File: src/rtl/regfile_pkg.sv
// Shared types for the register-file writeback path.
package regfile_pkg;
  typedef logic [4:0]  reg_idx_t;
  typedef logic [31:0] word_t;

  typedef enum logic [1:0] {SRC_NONE, SRC_A, SRC_B, SRC_C} wb_src_t;

  localparam reg_idx_t REG_ZERO = 5'd0;
endpackage

File: src/rtl/reg_scoreboard.sv
// Busy bits for destinations still owed by the load and mult/div units.
module reg_scoreboard
  import regfile_pkg::*;
#(
  parameter int NUM_REGS = 32
) (
  input  logic     clk,
  input  logic     reset,
  input  logic     set_en,
  input  reg_idx_t set_reg,
  input  logic     clr_en,
  input  reg_idx_t clr_reg,
  input  reg_idx_t query_index1,
  input  reg_idx_t query_index2,
  output logic     query_busy1,
  output logic     query_busy2
);
  logic [NUM_REGS-1:0] busy;
  logic [NUM_REGS-1:0] busy_next;

  // Clear is applied before set so a new producer issued on the same edge stays outstanding.
  always_comb begin
    busy_next = busy;
    if (clr_en)
      busy_next[clr_reg] = 1'b0;
    if (set_en && (set_reg != REG_ZERO))
      busy_next[set_reg] = 1'b1;
  end

  always_ff @(posedge clk or posedge reset) begin
    if (reset)
      busy <= '0;
    else
      busy <= busy_next;
  end

  assign query_busy1 = busy[query_index1] & (query_index1 != REG_ZERO);
  assign query_busy2 = busy[query_index2] & (query_index2 != REG_ZERO);
endmodule

File: src/rtl/regfile_writeback_arbiter.sv
// Arbitrates pipeline, load and mult/div writebacks onto the single register-file write port.
module regfile_writeback_arbiter
  import regfile_pkg::*;
#(
  parameter int STARVE_LIMIT = 8,
  parameter int NUM_REGS     = 32
) (
  input  logic        clk,
  input  logic        reset,
  input  logic        a_valid,
  input  logic [4:0]  a_reg,
  input  logic [31:0] a_data,
  input  logic        b_valid,
  output logic        b_ready,
  input  logic [4:0]  b_reg,
  input  logic [31:0] b_data,
  input  logic        c_valid,
  output logic        c_ready,
  input  logic [4:0]  c_reg,
  input  logic [31:0] c_data,
  input  logic        issue_valid,
  input  logic [4:0]  issue_reg,
  input  logic [4:0]  query_index1,
  input  logic [4:0]  query_index2,
  output logic        query_busy1,
  output logic        query_busy2,
  output logic        stall_req,
  output logic        rf_write_enable,
  output logic [4:0]  rf_write_reg,
  output logic [31:0] rf_write_data
);
  localparam logic [7:0] LIMIT = 8'(STARVE_LIMIT);

  wb_src_t  src;
  reg_idx_t win_reg;
  word_t    win_data;
  logic     rr_is_b;
  logic     from_bc;
  logic     bc_hs;
  logic [7:0] starve_cnt;
  logic [7:0] starve_next;

  always_comb begin
    src     = SRC_NONE;
    b_ready = 1'b0;
    c_ready = 1'b0;
    if (!reset) begin
      if (a_valid) begin
        src = SRC_A;
      end else if (b_valid && (!c_valid || rr_is_b)) begin
        src     = SRC_B;
        b_ready = 1'b1;
      end else if (c_valid) begin
        src     = SRC_C;
        c_ready = 1'b1;
      end
    end
  end

  always_comb begin
    win_reg  = REG_ZERO;
    win_data = '0;
    case (src)
      SRC_A:   begin win_reg = a_reg; win_data = a_data; end
      SRC_B:   begin win_reg = b_reg; win_data = b_data; end
      SRC_C:   begin win_reg = c_reg; win_data = c_data; end
      default: ;
    endcase
  end

  assign bc_hs = (src == SRC_B) || (src == SRC_C);

  // Output stage: one registered slot toward the register file.
  always_ff @(posedge clk or posedge reset) begin
    if (reset) begin
      rf_write_enable <= 1'b0;
      rf_write_reg    <= REG_ZERO;
      rf_write_data   <= '0;
      from_bc         <= 1'b0;
    end else begin
      rf_write_enable <= (src != SRC_NONE) && (win_reg != REG_ZERO);
      from_bc         <= bc_hs;
      if ((src != SRC_NONE) && (win_reg != REG_ZERO)) begin
        rf_write_reg  <= win_reg;
        rf_write_data <= win_data;
      end
    end
  end

  always_ff @(posedge clk or posedge reset) begin
    if (reset)
      rr_is_b <= 1'b1;
    else if (bc_hs)
      rr_is_b <= ~rr_is_b;
  end

  always_comb begin
    starve_next = starve_cnt;
    if (bc_hs || !(b_valid || c_valid))
      starve_next = '0;
    else if (starve_cnt != LIMIT)
      starve_next = starve_cnt + 8'd1;
  end

  // stall_req holds until the edge that closes the next B/C handshake.
  always_ff @(posedge clk or posedge reset) begin
    if (reset) begin
      starve_cnt <= '0;
      stall_req  <= 1'b0;
    end else begin
      starve_cnt <= starve_next;
      if (bc_hs)
        stall_req <= 1'b0;
      else if (starve_next == LIMIT)
        stall_req <= 1'b1;
    end
  end

  reg_scoreboard #(.NUM_REGS(NUM_REGS)) u_scoreboard (
    .clk          (clk),
    .reset        (reset),
    .set_en       (issue_valid),
    .set_reg      (issue_reg),
    .clr_en       (rf_write_enable & from_bc),
    .clr_reg      (rf_write_reg),
    .query_index1 (query_index1),
    .query_index2 (query_index2),
    .query_busy1  (query_busy1),
    .query_busy2  (query_busy2)
  );
endmodule

File: config.mk
export PLATFORM = asap7
export DESIGN_NAME = regfile_writeback_arbiter
export DESIGN_NICKNAME = d
export VERILOG_FILES = /design/src/rtl/regfile_pkg.sv /design/src/rtl/reg_scoreboard.sv /design/src/rtl/regfile_writeback_arbiter.sv
export SDC_FILE = /design/constraint.sdc
export NUM_CORES = 1
export LEC_CHECK = 0
export BUFFER_PORTS_ARGS = -buffer_cell BUFx4_ASAP7_75t_R
export CAP_MARGIN = 20
export CORE_MARGIN = 0.5
export CORE_UTILIZATION = 25
export CORNER = BC
export DETAILED_ROUTE_END_ITERATION = 10
export HOLD_SLACK_MARGIN = 8.0
export PLACE_DENSITY = 0.57
export SYNTH_ARGS = -nofsm -noshare
export SYNTH_HDL_FRONTEND = slang
export SYNTH_SLANG_ARGS = --single-unit
File: constraint.sdc
# times in ps, capacitances in fF
create_clock -name clk -period 1240 [get_ports clk]
set_input_delay 248 -clock clk [delete_from_list [all_inputs] [get_ports clk]]
set_output_delay 248 -clock clk [all_outputs]
set_load 2 [all_outputs]
==> results_dict.tcl, run 1 <==
set metrics [dict create \
    required_ps 992 \
    setup_ws_ps 572 \
    port_buffers 174 \
    synth_cells 529 \
    routed_wl_um 1840 \
    via_per_inst 6.77 \
    avgSynthCellArea_um2 0.138 \
    cts_setup_buffers 0 \
    core_area_um2 289 \
    synth.most_common_cell "DFFASRHQNx1" \
    grt.overflow.total 0 \
    ys_ff_latch 80 \
    drc 0 \
    drt_iter0_markers 171 \
    vias 6036 \
    clkSinkCount 80 \
    area_growth_syn_to_layout_pct 33.0 \
    cts-hold-fix-buffers 0 \
    crit_start "query_index1[0]" \
    synthAdderAreaFrac_pct 0 \
    fin_area_um2 97.0 \
    max-cap-violations 0 \
    finalHoldViolations 0 \
    fin_crit_sh_pct 53.8 \
    stdcell_count 892 \
    n_antenna_cell 0 \
    fin_worst_skew_ps 3.87 \
    grt_setup_unrepaired "false" \
    cts_resized 0 \
    synth_commonest_cells "DFFASRHQNx1, INVx1, AO21x1" \
    yosysSeqAreaShare_pct 41.6 \
    gp_congestion 0.559 \
    ys_dominant_reg_cell "DFFASRHQNx1" \
    synth_cell_types 34 \
    crit_type "in -> out" \
    worst_pin_slew_ps 137 \
    grtUsageTotal_pct 6.81 \
    wire_per_inst_um 2.06 \
    fin_crit_ps 668 \
    cts-root-buf "BUFx4" \
    grt_max_degree 50 \
    synth_area_leader_cell "DFFASRHQNx1" \
    postPlaceCellArea_um2 95.0 \
    layout-drive-gt1-share_pct 43.9 \
    dp_hpwl_um 1390 \
    finalSetupViolations 0 \
    outcome "finished clean" \
    slew_violations 0 \
    clkLatencyLatePin_ps 49 \
    r2r_end "rf_write_data[15]" \
    start_kind "primary input" \
    row_count 63 \
    end_kind "output pin" \
    power.leakage_nw 50.4 \
    fmaxAchievable_mhz 1500 \
    ir_drop_mv 0.823 \
    synthSimpleGateAreaFrac_pct 18.4 \
    synth_comb_area_leader "compound AO/OA/AOI/OAI gates" \
    io_pins 175 \
    synthArstFlopShare_pct 100 \
    numCtsBuffers 9 \
    clock_path_buffers 2 \
    top_register "rf_write_data" \
    grt_pass1_wl_um 2810 \
    worst_r2r_path_depth 7 \
    max_slew_margin_pct 57.2 \
    p_per_area_nw_per_um2 3700 \
    nNetsFinal 893 \
    dieArea_um2 327 \
    synth_area_leaders "DFFASRHQNx1, AO222x2, OA21x2, AO21x1, OA211x2" \
    setup_tns_ps 0 \
    rrSetupSlack_ps 916 \
    die_h_um 18.1 \
    synth.cell_area_um2 72.9 \
    ant_nets 0 \
    grt_pass1_vias 5490 \
    cts_tree "done" \
    reg_top3 "rf_write_data: 32 flops, u_scoreboard.busy: 31 flops, starve_cnt: 8 flops" \
    synth_xor_area_share_pct 0.660 \
    die_w_um 18.1 \
    r2r-start "rr_is_b" \
    start_util_pct 25.2 \
    synth_compound_area_share_pct 30.4 \
    largest_register_ffs 32 \
    dpl_worst_slack_ps 575 \
    cp.arrival_ps 420 \
    crit_path_max_fanout 30 \
    h-tree-depth 3 \
    yosysTopAreaCellShare_pct 41.6 \
    first_pass_iters 4 \
    hold_path_class "reg -> reg" \
    yosysWarnings 1 \
    clk_pin_slew_ps 21 \
    endpoint "query_busy1" \
    placed_cells 876 \
]
[how the worst min path moves through the flow]
| stage | slack (ps) | from | cells after the start | end |
|---|---|---|---|---|
| global placement | 41 | stall_req | 1 | stall_req |
| floorplan | 37 | stall_req | 1 | stall_req |
| finish | 40 | stall_req | 1 | stall_req |
| detailed placement | 39 | stall_req | 1 | stall_req |
| CTS | 40 | stall_req | 1 | stall_req |
| global route | 42 | stall_req | 1 | stall_req |
[cells in the final DEF (no fill, tap or decap), types with 3 or more instances in the layout]
master,n
AOI221x1,5
AO222x2,32
OAI21x1,16
OR2x2,34
NOR2x1,3
AO221x1,4
TIEHIx1,80
AOI21x1,16
BUFx4,183
OR3x1,25
OA21x2,37
NAND2x1,37
OA211x2,30
AO21x1,41
AND3x1,38
AND2x2,3
INVx1,77
DFFASRHQNx1,80
[area by class of cell]
cell class              instances  area [um2]
well taps                     126        3.67
fillers                      1425         192
multi-input cells             335        36.1
clock buffers                  12        1.40
tie cells                      80        3.50
inverters                      79        3.51
repair buffers                176        17.9
clock inverters                 4       0.612
flip-flops and latches         80        30.3
[metrics by stage]
stage | utilization, % | power (mW) | hold slack (ps)
after floorplan | - | 0.247 | 37.3
final | 33.5 | 0.359 | 40.2
after global routing | 33.5 | 0.373 | 42.0
after detailed placement | 32.8 | 0.295 | 39.1
after CTS | 33.5 | 0.362 | 40.0
after global placement | 32.8 | 0.295 | 40.6
[per-layer routing]
metal	GRT usage [%]	wire [um]	vias to the layer above
M1	-	-	2272
M2	16.4	752	3293
M3	11.9	806	373
M4	3.45	195	98
M5	1.99	81	0
M6	0	0	0
M7	0	0	-
[power breakdown]
| part | total (mW) | internal [mW] | switching, mW |
|---|---|---|---|
| combinational | 0.154 | 0.0878 | 0.0662 |
| sequential | 0.138 | 0.118 | 0.0196 |
| clock | 0.0669 | 0.0300 | 0.0369 |
[worst max-delay path, cell delays in order]
cell     delay (ps)
BUFx4            29
NAND2x1           9
OA211x2          28
OR3x1            20
OA211x2          25
OR3x1            21
OA21x2           13
BUFx4            19
[kinds of logic (layout without fill, tap and decap cells)]
kind of cell	after synthesis	count (layout)
AOI/OAI and AO/OA	184	184
other	1	80
and+or+nand+nor	148	148
DFF	80	80
xor gates and xnor gates	3	3
buffers and inverters	113	271
Note: power is estimated with default switching activity, not from simulation.
==> run 2: changes to the inputs <==
ABC_AREA = 1   (was unset)
PLACE_DENSITY = 0.56   (was 0.57)
clock period = 630 ps   (was 1240 ps; I/O delays follow)
==> run 2 against run 1 <==
  * Design area increased by 13%
  * Via count is 11% higher
  * Non-clock buffer count up 1
  * First-iteration DRC count decreased by 8.2%
  * Largest power group unchanged
  * Highest routed layer unchanged
==> results_dict.tcl, run 2 <==
set metrics [dict create \
    setup_tns_ps 0 \
    finalHoldViolations 0 \
    wire_per_inst_um 2.07 \
    grt_setup_unrepaired "false" \
    cts-hold-fix-buffers 0 \
    cts_tree "done" \
    io_pins 175 \
    cts_resized 0 \
    via_per_inst 6.53 \
    final_common_cell "BUFx4" \
    layout-drive-gt1-share_pct 31.3 \
    max-cap-violations 0 \
    slew_violations 0 \
    row_count 68 \
    clkSinkCount 81 \
    fin_crit_sh_pct 68.6 \
    ir_drop_mv 1.33 \
    drt_iter0_markers 157 \
    nNetsFinal 1021 \
    p_per_area_nw_per_um2 6160 \
    crit_start "query_index1[0]" \
    outcome "finished clean" \
    reg_top3 "rf_write_data: 32 flops, u_scoreboard.busy: 32 flops, starve_cnt: 8 flops" \
    end_kind "output pin" \
    crit_path_max_fanout 21 \
    grtUsageTotal_pct 6.82 \
    synth.most_common_cell "INVx1" \
    finalSetupViolations 0 \
    routed_wl_um 2130 \
    nFillCells 1655 \
    yosysSeqAreaShare_pct 35.5 \
    crit_type "in -> out" \
    start_util_pct 25.4 \
    h-tree-depth 3 \
    drc 0 \
    r2r-start "rr_is_b" \
    first_pass_iters 4 \
    required_ps 504 \
    dp_hpwl_um 1650 \
    min-delay-start "u_scoreboard.busy[0]" \
    max_slew_margin_pct 42.8 \
    die_h_um 19.6 \
    worst_pin_slew_ps 183 \
    port_buffers 174 \
    clkLatencyLatePin_ps 50 \
    fin_worst_skew_ps 3.77 \
    fmaxAchievable_mhz 2310 \
    synthArstFlopShare_pct 100 \
    n_antenna_cell 0 \
    synth_cells 657 \
    ant_nets 0 \
    synth_commonest_cells "INVx1, DFFASRHQNx1, AO21x1" \
    clock_path_buffers 2 \
    fin_util_pct 32.4 \
    synth_cell_types 29 \
    core_area_um2 340 \
    cp.arrival_ps 306 \
    dieArea_um2 384 \
    gp_congestion 0.559 \
    synth_area_leader_cell "DFFASRHQNx1" \
    grt_max_degree 70 \
    dpl_worst_slack_ps 197 \
    cts-root-buf "BUFx4" \
    yosysWarnings 1 \
    grt.overflow.total 0 \
    power.leakage_nw 55.6 \
    synth.cell_area_um2 86.4 \
    start_kind "primary input" \
    grt_pass1_wl_um 3320 \
    synth_area_leaders "DFFASRHQNx1, OAI21x1, AO21x1, NAND3x1, NAND2x2" \
    ys_dominant_reg_cell "DFFASRHQNx1" \
    die_w_um 19.6 \
    cts_setup_buffers 0 \
    vias 6726 \
    hold_path_class "reg -> reg" \
    rrSetupSlack_ps 308 \
    avgSynthCellArea_um2 0.132 \
    numCtsBuffers 9 \
    grt_pass1_vias 6249 \
    setup_ws_ps 198 \
    clk_pin_slew_ps 19 \
    area_growth_syn_to_layout_pct 27.3 \
    fin_crit_ps 432 \
    yosysTopAreaCellShare_pct 35.5 \
    ys_ff_latch 81 \
    holdWs_ps 39.5 \
    layout_common_cells "BUFx4, INVx1, DFFASRHQNx1, TIEHIx1, AO21x1" \
]
-- run 2: critical path: stages --
cell and delay, ps:
BUFx4 26, INVx1 38, AO21x1 26, AO21x1 17
NAND2x1 11, AOI21x1 10, NAND2x1 10, OAI21x1 9
INVx1 7, BUFx4 18
-- run 2: path summary, 6_finish.rpt --
| path | end | cells past startpoint |
|---|---|---|
| max in group asynchronous | rr_is_b | 3 |
| min in group asynchronous | rf_write_data[31] | 2 |
| max | query_busy1 | 10 |
| min reg2reg | u_scoreboard.busy[0] | 1 |
| min | u_scoreboard.busy[0] | 1 |
| max reg2reg | rf_write_data[7] | 9 |
-- run 2: metal layers --
metal | vias up | routed length (um) | global-route usage [%]
M1 | 2601 | - | -
M2 | 3658 | 902 | 16.6
M3 | 399 | 927 | 12.0
M4 | 68 | 240 | 3.31
M5 | 0 | 60 | 1.80
M6 | 0 | 0 | 0
M7 | - | 0 | 0
-- run 2: cell families (layout without fill, tap and decap cells) --
family	after synthesis	count (layout)	share of synthesized area, %
compound gates	220	220	27.8
simple gates	207	207	26.6
other cells	1	81	0.0506
flops	81	81	35.5
buf+inv	146	303	9.63
xor+xnor	2	2	0.371
-- run 2: cell type report --
type                    instances  area [um2]  area share (%)
clock buffers                  10        1.09           0.994
well taps                     136        3.97            3.60
multi-input cells             429        47.4            43.0
inverters                     110        4.88            4.44
clock inverters                 6       0.496           0.450
repair buffers                177        18.0            16.4
flip-flops and latches         81        30.7            27.9
tie cells                      81        3.54            3.22
-- run 2: metrics by stage --
step | cell area, um2 | std cells | power (mW)
after global routing | 110 | 1030 | 0.704
after floorplan | 89.9 | 737 | 0.484
after global placement | 108 | 1014 | 0.562
after detailed placement | 108 | 1014 | 0.563
after CTS | 110 | 1030 | 0.683
final | 110 | 1030 | 0.678
-- run 2: power by group --
group | internal, mW | switching, mW
Clock | 0.0470 | 0.0747
Sequential | 0.213 | 0.0299
Combinational | 0.147 | 0.167
==> run 3: changes to the inputs <==
ABC_AREA = 0   (was 1)
PLACE_DENSITY = 0.59   (was 0.56)
clock period = 380 ps   (was 630 ps; I/O delays follow)
==> run 3 against run 2 <==
  * Total power increased by 72%
  * Critical endpoint unchanged
  * Largest cell class unchanged
  * Cell count down 13%
  * Sequential share of layout area up 3.1 points
  * Design area shrank 11%
  * Highest routed layer unchanged
==> results_dict.tcl, run 3 (synthesis gave the netlist of run 1 again) <==
set metrics [dict create \
    grtUsageTotal_pct 6.74 \
    clock_path_buffers 2 \
    clkSinkCount 80 \
    cts-hold-fix-buffers 0 \
    worst_pin_slew_ps 88.1 \
    dp_hpwl_um 1410 \
    end_kind "output pin" \
    finalPower_mw 1.17 \
    grt_setup_unrepaired "false" \
    cts-root-buf "BUFx4" \
    top_register "rf_write_data" \
    final_common_cell "BUFx4" \
    die_w_um 18.1 \
    port_buffers 174 \
    reg_top3 "rf_write_data: 32 flops, u_scoreboard.busy: 31 flops, starve_cnt: 8 flops" \
    numCtsBuffers 9 \
    dieArea_um2 327 \
    layout-drive-gt1-share_pct 44.2 \
    n_antenna_cell 0 \
    wl_m4_um 203 \
    cts_setup_buffers 0 \
    p_per_area_nw_per_um2 11900 \
    hold_path_class "reg -> reg" \
    max-cap-violations 0 \
    postPlaceCellArea_um2 95.4 \
    grt_pass1_wl_um 2790 \
    io_pins 175 \
    nFillCells 1401 \
    fmaxAchievable_mhz 3110 \
    top_layer "M5" \
    fin_crit_ps 322 \
    fin_crit_sh_pct 84.6 \
    slew_violations 0 \
    dpl_worst_slack_ps 59.6 \
    max_slew_margin_pct 72.5 \
    layout_common_cells "BUFx4, DFFASRHQNx1, TIEHIx1" \
    gp_congestion 0.553 \
    die_h_um 18.1 \
    first_pass_iters 3 \
    vias 6033 \
    drc 0 \
    grt_max_degree 35 \
    power.leakage_nw 50.6 \
    required_ps 304 \
    drt_iter0_markers 113 \
    h-tree-depth 3 \
    largest_register_ffs 32 \
    start_util_pct 25.2 \
    wire_per_inst_um 2.01 \
    nNetsFinal 897 \
    outcome "finished clean" \
    cts_resized 0 \
    routed_wl_um 1800 \
    start_kind "primary input" \
    crit_type "in -> out" \
    finalHoldViolations 0 \
    crit_path_max_fanout 30 \
    core_area_um2 289 \
    wl_m2_um 732 \
    via_per_inst 6.73 \
    m3_length_um 782 \
    fin_worst_skew_ps 3.05 \
    setup_ws_ps 58.4 \
    fin_area_um2 97.9 \
    clkLatencyLatePin_ps 50 \
    cp.arrival_ps 246 \
    ant_nets 0 \
    setup_tns_ps 0 \
    row_count 63 \
    clk_pin_slew_ps 23 \
    grt_pass1_vias 5534 \
    area_growth_syn_to_layout_pct 34.3 \
    grt.overflow.total 0 \
    cts_tree "done" \
    ir_drop_mv 2.71 \
    finalSetupViolations 0 \
]
run 3: changes by cell type in the layout (fill, tap and decap cells not counted), sizes merged, moves of 5 or more:
cell	change
AND3	-20
AO21	-29
AO221	-28
AO222	+32
AOI21	-6
AOI221	+5
INV	-34
NAND2	-32
NAND3	-31
NOR2	-24
OA211	+30
OAI21	-43
OR2	+33
OR3	+16
run 3: cell type report:
class / count / area, um2 / share of cell area (%)
Tap cell: 126 / 3.67 / 3.75
Tie cell: 80 / 3.50 / 3.57
Clock inverter: 7 / 1.63 / 1.67
Inverter: 79 / 3.51 / 3.59
Multi-Input combinational cell: 335 / 36.1 / 36.8
Timing Repair Buffer: 180 / 18.3 / 18.7
Sequential cell: 80 / 30.3 / 31.0
Clock buffer: 9 / 0.919 / 0.938
run 3: metal layers:
metal | global-route usage [%] | up-vias
M1 | - | 2280
M2 | 16.1 | 3273
M3 | 11.9 | 381
M4 | 3.62 | 99
M5 | 1.70 | 0
M6 | 0 | 0
M7 | 0 | -
run 3: path summary, 6_finish.rpt:
kind / slack (ps) / from / end / cells past startpoint
worst max-delay path: 58 / query_index1[0] / query_busy1 / 8
worst min-delay path: 40 / stall_req / stall_req / 1
worst max register to register: 118 / rr_is_b / rf_write_data[28] / 6
worst min register to register: 40 / stall_req / stall_req / 1
max in group asynchronous: 280 / reset / rr_is_b / 3
min in group asynchronous: 60 / reset / rf_write_reg[2] / 3
run 3: power breakdown:
group          internal, mW  switching, mW  total (mW)
Clock                0.0756          0.140       0.215
Sequential            0.386         0.0642       0.450
Combinational         0.286          0.214       0.501
Total                 0.747          0.418        1.17
run 3: per-stage QoR:
stage / instances / hold WS, ps / util (%)
floorplan: 608 / 37.3 / -
global placement: 880 / 40.1 / 33.0
detailed placement: 880 / 38.6 / 33.0
CTS: 896 / 39.7 / 33.8
global route: 896 / 40.8 / 33.8
finish: 896 / 39.8 / 33.8
run 3: worst max-delay path, cell delays in order:
cell	delay (ps)
BUFx4	30
NAND2x1	9
OA211x2	28
OR3x1	20
OA211x2	25
OR3x1	20
OA21x2	12
BUFx4	19
